[config.mk]
export PLATFORM = asap7
export DESIGN_NAME = jedro_1_mem_arbiter
export DESIGN_NICKNAME = d
export VERILOG_FILES = /design/src/rtl/jedro_1_defines.sv /design/src/rtl/jedro_1_mem_arb_prio.sv /design/src/rtl/jedro_1_mem_arbiter.sv
export SDC_FILE = /design/constraint.sdc
export NUM_CORES = 1
export LEC_CHECK = 0
export BUFFER_PORTS_ARGS = -buffer_cell BUFx2_ASAP7_75t_R
export CORE_MARGIN = 2.5
export CORE_UTILIZATION = 29
export CORNER = BC
export DETAILED_ROUTE_END_ITERATION = 6
export PLACE_DENSITY_LB_ADDON = 0.15
export REMOVE_ABC_BUFFERS = 1
export SETUP_SLACK_MARGIN = 20.0
export SKIP_CTS_REPAIR_TIMING = 1
export SLEW_MARGIN = 25
export SYNTH_ARGS = -nofsm -noshare
export SYNTH_HDL_FRONTEND = slang
export SYNTH_SLANG_ARGS = --single-unit
[constraint.sdc]
# times in ps, capacitances in fF
create_clock -name clk_i -period 170 [get_ports clk_i]
set_input_delay 0 -clock clk_i [delete_from_list [all_inputs] [get_ports clk_i]]
set_output_delay 0 -clock clk_i [all_outputs]
set_load 5 [all_outputs]
[src/rtl/jedro_1_defines.sv]
// ---------------------------------------------------------------------------
// jedro_1_defines
// Shared types and constants for the jedro_1 memory subsystem.
//   mem_owner_e   : which requester owns the RAM response arriving next cycle
//   MEM_BE_WIDTH  : number of byte lanes on the data port
//   GNT_IFU/LSU   : bit positions inside the arbiter grant vector
//   sat_inc4      : saturating 4-bit increment used by the starvation counter
// ---------------------------------------------------------------------------
package jedro_1_defines;

  localparam int MEM_BE_WIDTH = 4;

  localparam int GNT_IFU = 0;
  localparam int GNT_LSU = 1;

  typedef enum logic [1:0] {
    OWN_NONE,
    OWN_IFU_RD,
    OWN_LSU_RD,
    OWN_LSU_WR
  } mem_owner_e;

  // Counts up by one but never past lim.
  function automatic logic [3:0] sat_inc4(input logic [3:0] value, input logic [3:0] lim);
    return (value >= lim) ? lim : value + 4'd1;
  endfunction

endpackage

[src/rtl/jedro_1_mem_arb_prio.sv]
// ---------------------------------------------------------------------------
// jedro_1_mem_arb_prio
// Combinational priority selection between instruction fetch and load/store,
// plus the starvation counter that eventually forces an instruction grant.
// Ports:
//   clk_i, rstn_i : clock, asynchronous active-low reset
//   ifu_req_i     : instruction fetch request
//   lsu_req_i     : load/store request
//   gnt_o[1:0]    : one-hot (or zero) grant vector, bit GNT_IFU / GNT_LSU
// No grant is ever given while rstn_i is low, so nothing reaches the RAM
// during reset.
// ---------------------------------------------------------------------------
module jedro_1_mem_arb_prio
  import jedro_1_defines::*;
#(
  parameter int MAX_STARVE = 4
) (
  input  logic       clk_i,
  input  logic       rstn_i,
  input  logic       ifu_req_i,
  input  logic       lsu_req_i,
  output logic [1:0] gnt_o
);

  localparam logic [3:0] MAX_CNT = 4'(MAX_STARVE);

  logic [3:0] starve_cnt_r;
  logic [3:0] starve_cnt_d;

  // Data accesses win a conflict, except when the instruction port has been
  // refused MAX_STARVE cycles in a row; a lone requester always wins.
  always_comb begin
    gnt_o = 2'b00;
    if (rstn_i) begin
      if (ifu_req_i && lsu_req_i) begin
        if (starve_cnt_r == MAX_CNT) begin
          gnt_o[GNT_IFU] = 1'b1;
        end else begin
          gnt_o[GNT_LSU] = 1'b1;
        end
      end else if (ifu_req_i) begin
        gnt_o[GNT_IFU] = 1'b1;
      end else if (lsu_req_i) begin
        gnt_o[GNT_LSU] = 1'b1;
      end
    end
  end

  // The counter tracks an unbroken run of refused fetch cycles; any fetch
  // grant or a dropped fetch request restarts the run.
  always_comb begin
    starve_cnt_d = 4'd0;
    if (ifu_req_i && !gnt_o[GNT_IFU]) begin
      starve_cnt_d = sat_inc4(starve_cnt_r, MAX_CNT);
    end
  end

  always_ff @(posedge clk_i or negedge rstn_i) begin
    if (!rstn_i) begin
      starve_cnt_r <= 4'd0;
    end else begin
      starve_cnt_r <= starve_cnt_d;
    end
  end

endmodule

[src/rtl/jedro_1_mem_arbiter.sv]
// ---------------------------------------------------------------------------
// jedro_1_mem_arbiter
// Shares one single-port synchronous RAM (1-cycle read latency) between the
// instruction fetch unit (IFU) and the load/store unit (LSU).
// Ports:
//   clk_i, rstn_i          : clock, asynchronous active-low reset
//   ifu_req_i/addr_i       : fetch request and address
//   ifu_gnt_o              : fetch accepted this cycle
//   ifu_rvalid_o/rdata_o   : fetched word, one cycle after the grant
//   lsu_req_i/we_i/be_i    : data request, write flag, byte enables
//   lsu_addr_i/wdata_i     : data address and write data
//   lsu_gnt_o              : data access accepted this cycle
//   lsu_rvalid_o/rdata_o   : read word or write ack (rdata 0), next cycle
//   ram_en_o/we_o/addr_o/wdata_o : shared RAM request, driven combinationally
//   ram_rdata_i            : RAM read data, valid the cycle after ram_en_o
// Optional build macro JEDRO_1_MEM_ARB_STATS_EN adds wrapping counters
//   stat_conflict_o : cycles where both units requested
//   stat_starve_o   : conflicts resolved in favour of the starved IFU
// ---------------------------------------------------------------------------
module jedro_1_mem_arbiter
  import jedro_1_defines::*;
#(
  parameter int DATA_WIDTH = 32,
  parameter int MAX_STARVE = 4
) (
  input  logic                    clk_i,
  input  logic                    rstn_i,
  input  logic                    ifu_req_i,
  input  logic [DATA_WIDTH-1:0]   ifu_addr_i,
  output logic                    ifu_gnt_o,
  output logic                    ifu_rvalid_o,
  output logic [DATA_WIDTH-1:0]   ifu_rdata_o,
  input  logic                    lsu_req_i,
  input  logic                    lsu_we_i,
  input  logic [MEM_BE_WIDTH-1:0] lsu_be_i,
  input  logic [DATA_WIDTH-1:0]   lsu_addr_i,
  input  logic [DATA_WIDTH-1:0]   lsu_wdata_i,
  output logic                    lsu_gnt_o,
  output logic                    lsu_rvalid_o,
  output logic [DATA_WIDTH-1:0]   lsu_rdata_o,
  output logic                    ram_en_o,
  output logic [MEM_BE_WIDTH-1:0] ram_we_o,
  output logic [DATA_WIDTH-1:0]   ram_addr_o,
  output logic [DATA_WIDTH-1:0]   ram_wdata_o,
  input  logic [DATA_WIDTH-1:0]   ram_rdata_i
`ifdef JEDRO_1_MEM_ARB_STATS_EN
  ,
  output logic [31:0]             stat_conflict_o,
  output logic [31:0]             stat_starve_o
`endif
);

  logic [1:0] gnt;
  mem_owner_e owner_r;
  mem_owner_e owner_d;

  jedro_1_mem_arb_prio #(
    .MAX_STARVE (MAX_STARVE)
  ) u_prio (
    .clk_i     (clk_i),
    .rstn_i    (rstn_i),
    .ifu_req_i (ifu_req_i),
    .lsu_req_i (lsu_req_i),
    .gnt_o     (gnt)
  );

  assign ifu_gnt_o = gnt[GNT_IFU];
  assign lsu_gnt_o = gnt[GNT_LSU];

  // Steer the winner onto the RAM port. With no winner the port is idle and
  // all its fields are held at zero. The IFU never writes, so it drives zero
  // write data.
  always_comb begin
    ram_en_o    = 1'b0;
    ram_we_o    = '0;
    ram_addr_o  = '0;
    ram_wdata_o = '0;
    if (gnt[GNT_IFU]) begin
      ram_en_o   = 1'b1;
      ram_addr_o = ifu_addr_i;
    end else if (gnt[GNT_LSU]) begin
      ram_en_o    = 1'b1;
      ram_addr_o  = lsu_addr_i;
      ram_wdata_o = lsu_wdata_i;
      if (lsu_we_i) begin
        ram_we_o = lsu_be_i;
      end
    end
  end

  // Remember who was granted this cycle so the RAM response arriving next
  // cycle can be routed back to the right unit. Reset drops any pending
  // response immediately.
  always_ff @(posedge clk_i or negedge rstn_i) begin
    if (!rstn_i) begin
      owner_r <= OWN_NONE;
    end else begin
      owner_r <= owner_d;
    end
  end

  // Next owner comes straight from this cycle's grant; response outputs are
  // decoded from the current owner and pass the RAM data through unregistered.
  always_comb begin
    owner_d      = OWN_NONE;
    ifu_rvalid_o = 1'b0;
    ifu_rdata_o  = '0;
    lsu_rvalid_o = 1'b0;
    lsu_rdata_o  = '0;

    if (gnt[GNT_IFU]) begin
      owner_d = OWN_IFU_RD;
    end else if (gnt[GNT_LSU]) begin
      owner_d = lsu_we_i ? OWN_LSU_WR : OWN_LSU_RD;
    end

    unique case (owner_r)
      OWN_IFU_RD: begin
        ifu_rvalid_o = 1'b1;
        ifu_rdata_o  = ram_rdata_i;
      end
      OWN_LSU_RD: begin
        lsu_rvalid_o = 1'b1;
        lsu_rdata_o  = ram_rdata_i;
      end
      OWN_LSU_WR: begin
        lsu_rvalid_o = 1'b1;
      end
      default: begin
      end
    endcase
  end

`ifdef JEDRO_1_MEM_ARB_STATS_EN
  logic conflict;
  logic forced;

  assign conflict = ifu_req_i && lsu_req_i;
  assign forced   = conflict && gnt[GNT_IFU];

  // Free-running wrap-around event counters.
  always_ff @(posedge clk_i or negedge rstn_i) begin
    if (!rstn_i) begin
      stat_conflict_o <= 32'd0;
      stat_starve_o   <= 32'd0;
    end else begin
      if (conflict) begin
        stat_conflict_o <= stat_conflict_o + 32'd1;
      end
      if (forced) begin
        stat_starve_o <= stat_starve_o + 32'd1;
      end
    end
  end
`endif

endmodule
==> flow_summary.ini, run 1 <==
[sta]
max_clock_freq_mhz = 5230
slew_headroom = 0.774
finalWorstSetupSlack_ps = -21.2
clock_skew_ps = 1.40
period_needed_ps = 191
hold_viol_final = 0
worst_pin_slew_ps = 72.3
period_share = 1.12
rsz0062_at_grt = yes
slew_viol_final = 0
finalSetupViolations = 69
hold_ws_ps = 5.31

[worst_setup_path]
reg2reg_slack_ps = 16
slowest_delay_ps = 49
path_class = flop to output port
setup.worst_path.end_class = output port
cp.arrival_ps = 191
path_cells = NAND2x1 -> OA31x2 -> BUFx12f -> AO32x2 -> BUFx6f
critPathRequiredTime_ps = 170
cp_slowest_cell = DFFASRHQNx1
crit_fanout = 34
r2r_start = u_prio.starve_cnt_r[0]
worstReg2RegEnd = owner_r[0]
rr_worst_depth = 4
startpoint_type = flop

[detailed_routing]
avgViaCountPerCell = 6.45
wirelength_mm = 1.62
ant_nets = 0
m3_length_um = 550
routedLengthm2_um = 312
m4WireLength_um = 497
drc = 0
firstDrtPassIters = 4
drt-initial-drc-count = 65
vias = 3343
wl_per_cell_um = 3.14

[global_routing]
grt_pass1_vias = 3133
grt_max_degree = 37
grt_usage = 0.103
grt_remaining_overflow = 0
grt_first_pass_wirelength_mm = 2.07

[floorplan]
num_rows = 29
initial_core_util = 0.301
ios = 274
die_w_um = 13.1
die_h_um = 13.1
core_area_um2 = 63.0
dieArea_um2 = 171

[min_path]
whs_path_depth = 4
hold_end = u_prio.starve_cnt_r[2]
hold_path.startpoint = ifu_req_i
min_path_type = input port to flop

[synth]
synth-seq-cells = 5
synth.avg_cell_area_um2 = 0.103
syn-cell-area_um2 = 19.0
synth_cell_types = 19
ys_seq_area_frac = 0.0998
yosys_warnings = 1
synthCells = 185

[clock_tree]
root_buffer = BUFx2
path_clk_slew_ps = 10
clockBufferDepth = 2
cts_buffers = 3
cts_tree = done
h-tree-depth = 1
clock_sinks = 5
clock_latency_ps = 27

[layout]
drive_above_1_share = 0.772
fin_nets = 598
synthToLayoutAreaGrowth_pct = 131
diodes = 0

[flow_run]
drv_cap = 0

[placed_design]
place_worst_setup_slack_ps = 12.0
io_buffers = 273
dp_hpwl_mm = 1.42
gp_congestion = 0.658

[pwr]
leakagePower_nw = 30.8
p_per_area_mw_per_mm2 = 11000
irDropWorstVdd_v = 0.00289

[run_status]
status = finished, violations left
violations = setup timing
==> worst max path at each step <==
stage                                start        endpoint  slack, ps
global route        u_prio.starve_cnt_r[0]  ram_addr_o[23]        -26
finish              u_prio.starve_cnt_r[0]  ram_addr_o[31]        -21
CTS                 u_prio.starve_cnt_r[0]  ram_addr_o[15]        -17
global placement    u_prio.starve_cnt_r[0]  ram_addr_o[31]         14
detailed placement  u_prio.starve_cnt_r[0]  ram_addr_o[31]         12
floorplan                       owner_r[1]  lsu_rdata_o[0]        -84
==> through the flow <==
step	setup TNS (ps)	util	cells	power (mW)	instance area (µm²)
2_1_floorplan	-5802	-	163	0.228	16.9
3_3_place_gp	0	0.633	506	0.395	39.9
3_5_place_dp	0	0.633	506	0.396	39.9
4_1_cts	-850	0.638	510	0.446	40.2
5_1_grt	-1434	0.696	518	0.498	43.9
6_report	-1067	0.696	518	0.483	43.9
==> logic make-up after synthesis <==
family                    share of synthesized area
other                                       0.00230
DFF                                          0.0998
buffers and inverters                         0.134
AOI/OAI and AO/OA                             0.260
and+or+nand+nor                               0.496
xor gates and xnor gates                    0.00845
==> cell usage in the layout, fill, tap and decap left out <==
| cell | count |
|---|---|
| AND2x2 | 37 |
| AND2x4 | 1 |
| AND3x1 | 64 |
| AND3x2 | 4 |
| AO31x2 | 1 |
| AO32x1 | 24 |
| AO32x2 | 9 |
| AOI211x1 | 1 |
| BUFx10 | 2 |
| BUFx12f | 2 |
| BUFx2 | 207 |
| BUFx3 | 48 |
| BUFx4f | 18 |
| BUFx5 | 1 |
| BUFx6f | 19 |
| DFFASRHQNx1 | 5 |
| INVx1 | 5 |
| INVx2 | 1 |
| NAND2x1 | 1 |
| OA211x2 | 1 |
| OA21x2 | 2 |
| OA31x2 | 1 |
| TIEHIx1 | 5 |
| XOR2x2 | 1 |
==> report_power, final <==
part / total [mW] / switching [mW] / internal (mW)
Sequential: 0.0355 / 0.00250 / 0.0330
Combinational: 0.398 / 0.206 / 0.192
Clock: 0.0501 / 0.0192 / 0.0308
==> flip-flops by register name, indices dropped and copies added (netlist names) <==
name                 cells
owner_r                  2
u_prio.starve_cnt_r      3
==> critical path: cells and delay by family, from the launching register on <==
kind            cells  cell delay, ps
flops               1              49
buf+inv             2              33
compound gates      2              57
simple gates        1              17
==> routing by layer <==
layer | track usage | vias to the layer above
M1 | - | 1243
M2 | 0.121 | 1499
M3 | 0.147 | 446
M4 | 0.159 | 143
M5 | 0.102 | 6
M6 | 0.00582 | 6
M7 | 0 | -
==> area by class of cell <==
class,count,area (µm²)
clock buffer,4,0.292
fill,369,19.1
inverter,6,0.277
multi-input combinational,147,14.6
sequential,5,1.90
tap,58,1.69
tie,5,0.219
timing repair buffer,293,24.9
==> Yosys cell counts <==
library cell,n,share of area
BUFx2,18,0.069
OA21x2,2,0.011
XOR2x2,1,0.0084
AND2x2,38,0.18
AOI211x1,1,0.0092
OA211x2,1,0.0061
AND3x2,4,0.022
BUFx4f,1,0.0061
DFFASRHQNx1,5,0.10
TIEHIx1,1,0.0023
INVx1,6,0.014
NAND2x1,1,0.0046
AND3x1,64,0.29
BUFx6f,4,0.031
AO32x2,9,0.062
OA31x2,1,0.012
AO31x2,1,0.012
AO32x1,24,0.15
BUFx3,3,0.014
(Power assumes the default switching activity.)
==> inputs of run 2 (changes only) <==
Settings changed: RECOVER_POWER set to 50.
==> flow_summary.ini, run 2 (synthesis gave the netlist of run 1 again) <==
[run_status]
status = finished, violations left
violations = setup timing

[sta]
worst_pin_slew_ps = 72.7
period_share = 1.13
hold_viol_final = 0
slew_viol_final = 0
slew_headroom = 0.773
period_needed_ps = 191
clock_skew_ps = 1.40
max_clock_freq_mhz = 5230
finalWorstSetupSlack_ps = -21.3
rsz0062_at_grt = yes
hold_ws_ps = 5.31
finalSetupViolations = 69

[floorplan]
initial_core_util = 0.301
core_area_um2 = 63.0
num_rows = 29
die_h_um = 13.1
dieArea_um2 = 171
die_w_um = 13.1
ios = 274

[clock_tree]
path_clk_slew_ps = 10
cts_tree = done
clock_sinks = 5
cts_buffers = 3
h-tree-depth = 1
clockBufferDepth = 2
root_buffer = BUFx2
clock_latency_ps = 27

[detailed_routing]
ant_nets = 0
vias = 3352
avgViaCountPerCell = 6.47
drt-initial-drc-count = 63
wl_per_cell_um = 3.14
drc = 0
wirelength_mm = 1.63
firstDrtPassIters = 4

[worst_setup_path]
startpoint_type = flop
critPathRequiredTime_ps = 170
cp.arrival_ps = 191
path_class = flop to output port
setup.worst_path.end_class = output port
reg2reg_slack_ps = 16
crit_fanout = 34

[layout]
fin_nets = 598
reg_top3 = u_prio.starve_cnt_r (3), owner_r (2)
n_fill_cell = 369
final_common_cell = BUFx2
finish.utilization = 0.694
largest_register_ffs = 3
multi_input_area_um2 = 14.6
diodes = 0
top_register = u_prio.starve_cnt_r
synthToLayoutAreaGrowth_pct = 130
register_area_um2 = 1.90
drive_above_1_share = 0.770
layout_common_cells = BUFx2 (209), AND3x1 (64), BUFx3 (47), AND2x2 (37), AO32x1 (24)

[global_routing]
grt_pass1_vias = 3133
grt_max_degree = 37
grt_usage = 0.103
grt_remaining_overflow = 0
grt_first_pass_wirelength_mm = 2.07

[pwr]
p_per_area_mw_per_mm2 = 11000
leakagePower_nw = 30.6
irDropWorstVdd_v = 0.00285

[placed_design]
io_buffers = 273
gp_congestion = 0.658
dp_hpwl_mm = 1.42

[flow_run]
drv_cap = 0

[min_path]
min_path_type = input port to flop
## run 2: path summary, 6_finish.rpt
check,endpoint,cells after the start,from
setup / recovery,ram_addr_o[31],5,u_prio.starve_cnt_r[0]
min in group asynchronous,u_prio.starve_cnt_r[1],4,rstn_i
max in group asynchronous,owner_r[0],4,rstn_i
hold / removal,u_prio.starve_cnt_r[2],4,ifu_req_i
hold reg to reg,u_prio.starve_cnt_r[2],2,u_prio.starve_cnt_r[2]
setup reg to reg,owner_r[0],4,u_prio.starve_cnt_r[0]
## run 2: per-stage QoR
| step | setup WS [ps] | cells | instance area (µm²) | total power, mW | TNS (ps) |
|---|---|---|---|---|---|
| floorplan | -84.4 | 163 | 16.9 | 0.228 | -5802 |
| global placement | 14.0 | 506 | 39.9 | 0.395 | 0 |
| detailed placement | 12.0 | 506 | 39.9 | 0.396 | 0 |
| CTS | -17.0 | 510 | 40.2 | 0.446 | -850 |
| global route | -25.8 | 518 | 43.7 | 0.496 | -1434 |
| finish | -21.3 | 518 | 43.7 | 0.481 | -1068 |
## run 2: final cells by class
class | instances | share of cell area
Sequential cell | 5 | 0.0434
Tie cell | 5 | 0.00501
Inverter | 6 | 0.00601
Multi-Input combinational cell | 147 | 0.333
Tap cell | 58 | 0.0387
Clock buffer | 4 | 0.00667
Timing Repair Buffer | 293 | 0.567
## run 2: critical path, stage by stage, from the launching register on
cell	delay, ps
DFFASRHQNx1	49
NAND2x1	17
OA31x2	30
BUFx12f	18
AO32x2	27
BUFx6f	14
## run 2: layer usage
layer | track usage | vias to the layer above | wire length, µm
M1 | - | 1243 | -
M2 | 0.121 | 1502 | 310
M3 | 0.147 | 450 | 549
M4 | 0.159 | 145 | 500
M5 | 0.102 | 6 | 255
M6 | 0.00582 | 6 | 9
M7 | 0 | - | 0
## run 2: report_power, final
group / total (mW) / internal, mW / leakage [nW] / switching, mW
clock network: 0.0501 / 0.0308 / 0.174 / 0.0192
logic: 0.396 / 0.190 / 29.9 / 0.206
registers: 0.0354 / 0.0330 / 0.535 / 0.00239
total: 0.481 / 0.254 / 30.6 / 0.227
==> inputs of run 3 (changes only) <==
Settings changed: CORE_ASPECT_RATIO set to 2, CTS_CLUSTER_DIAMETER set to 50.
==> flow_summary.ini, run 3 (synthesis gave the netlist of run 1 again) <==
[run_status]
status = finished, violations left
violations = hold timing, setup timing

[floorplan]
num_rows = 41
initial_core_util = 0.302
die_w_um = 10.7
ios = 274
dieArea_um2 = 176
die_h_um = 16.4
core_area_um2 = 62.8

[worst_setup_path]
crit_fanout = 32
startpoint_type = flop
cp.arrival_ps = 192
path_class = flop to output port
setup.worst_path.end_class = output port
critPathRequiredTime_ps = 170

[placed_design]
post-place-cells = 530
place_area_um2 = 40.3
io_buffers = 273
gp_congestion = 0.584
dp_hpwl_mm = 1.34

[clock_tree]
root_buffer = BUFx4
clockBufferDepth = 2
path_clk_slew_ps = 8
cts_buffers = 3
clock_sinks = 5
cts_tree = done
h-tree-depth = 1
clock_latency_ps = 33

[global_routing]
grt_pass1_vias = 3123
grt_usage = 0.0945
grt_first_pass_wirelength_mm = 2.01
grt_remaining_overflow = 0
grt_max_degree = 34

[layout]
reg_top3 = u_prio.starve_cnt_r (3), owner_r (2)
layoutNonFillerInstCount = 554
largest_register_ffs = 3
final_common_cell = BUFx2
synthToLayoutAreaGrowth_pct = 144
diodes = 0
top_register = u_prio.starve_cnt_r
drive_above_1_share = 0.780
fin_nets = 610
n_fill_cell = 333
layout_common_cells = BUFx2 (156), BUFx3 (116), AND3x1 (64), AND2x2 (36), AO32x1 (24)
stdcell_area_um2 = 46.3

[sta]
finalWorstSetupSlack_ps = -21.6
clock_skew_ps = 0.596
worst_pin_slew_ps = 69.0
rsz0062_at_grt = yes
slew_viol_final = 0
period_needed_ps = 192
hold_ws_ps = -0.155
hold_viol_final = 1
max_clock_freq_mhz = 5220
slew_headroom = 0.784
period_share = 1.13
finalSetupViolations = 70

[detailed_routing]
avgViaCountPerCell = 6.08
drt-initial-drc-count = 98
wirelength_mm = 1.58
drc = 0
wl_per_cell_um = 2.86
ant_nets = 0
vias = 3369
firstDrtPassIters = 4

[flow_run]
drv_cap = 0

[pwr]
leakagePower_nw = 33.5
p_per_area_mw_per_mm2 = 11200
irDropWorstVdd_v = 0.00694

[min_path]
min_path_type = input port to flop
## run 3: cell types whose count changed in the layout (fill, tap and decap cells not counted), moves of 2 or more
| cell | previous run | this run |
|---|---|---|
| BUFx4 | 0 | 3 |
| BUFx6f | 19 | 21 |
| INVx2 | 0 | 2 |
| BUFx3 | 47 | 116 |
| BUFx2 | 209 | 156 |
| INVx1 | 6 | 4 |
| BUFx4f | 18 | 9 |
## run 3: path summary, 6_finish.rpt
check                                       startpoint                     end  slack [ps]  cells after the start
worst max register to register  u_prio.starve_cnt_r[0]              owner_r[0]          19                      4
worst max-delay path            u_prio.starve_cnt_r[0]         ram_wdata_o[10]         -22                      5
max in group asynchronous                       rstn_i              owner_r[0]         154                      4
worst min register to register  u_prio.starve_cnt_r[2]  u_prio.starve_cnt_r[2]          59                      2
worst min-delay path                         ifu_req_i  u_prio.starve_cnt_r[2]        -0.2                      4
min in group asynchronous                       rstn_i  u_prio.starve_cnt_r[1]           4                      4
## run 3: through the flow
| step | total power [mW] | utilization | worst slack (ps) | TNS, ps | hold slack [ps] |
|---|---|---|---|---|---|
| 6_report | 0.518 | 0.738 | -21.6 | -1281 | -0.155 |
| 5_1_grt | 0.535 | 0.738 | -26.4 | -1613 | 0.569 |
| 4_1_cts | 0.460 | 0.649 | -29.2 | -1896 | -25.5 |
| 3_5_place_dp | 0.392 | 0.643 | 7.59 | 0 | 16.0 |
| 3_3_place_gp | 0.390 | 0.643 | 9.68 | 0 | 15.3 |
| 2_1_floorplan | 0.228 | - | -84.4 | -5802 | -16.9 |
## run 3: where the power goes
| part | total (mW) | switching [mW] | internal [mW] |
|---|---|---|---|
| Sequential | 0.0364 | 0.00329 | 0.0331 |
| Clock | 0.0672 | 0.0179 | 0.0492 |
| Combinational | 0.415 | 0.208 | 0.207 |
## run 3: final cells by class
class | instances | area [µm²] | area share
Sequential cell | 5 | 1.90 | 0.0409
Tie cell | 5 | 0.219 | 0.00472
Inverter | 6 | 0.292 | 0.00629
Multi-Input combinational cell | 147 | 14.6 | 0.316
Clock buffer | 4 | 0.379 | 0.00818
Timing Repair Buffer | 305 | 26.6 | 0.573
Tap cell | 82 | 2.39 | 0.0516
## run 3: per-layer routing
| metal | GRT usage | up-vias | routed length [µm] |
|---|---|---|---|
| M1 | - | 1267 | - |
| M2 | 0.130 | 1570 | 397 |
| M3 | 0.130 | 435 | 558 |
| M4 | 0.180 | 95 | 510 |
| M5 | 0.0491 | 2 | 116 |
| M6 | 0 | 0 | 0 |
| M7 | 0 | - | 0 |
## run 3: critical path: stages (launching register included)
cell	delay (ps)
DFFASRHQNx1	50
NAND2x1	14
OA31x2	30
BUFx12f	19
AND2x2	19
BUFx3	16
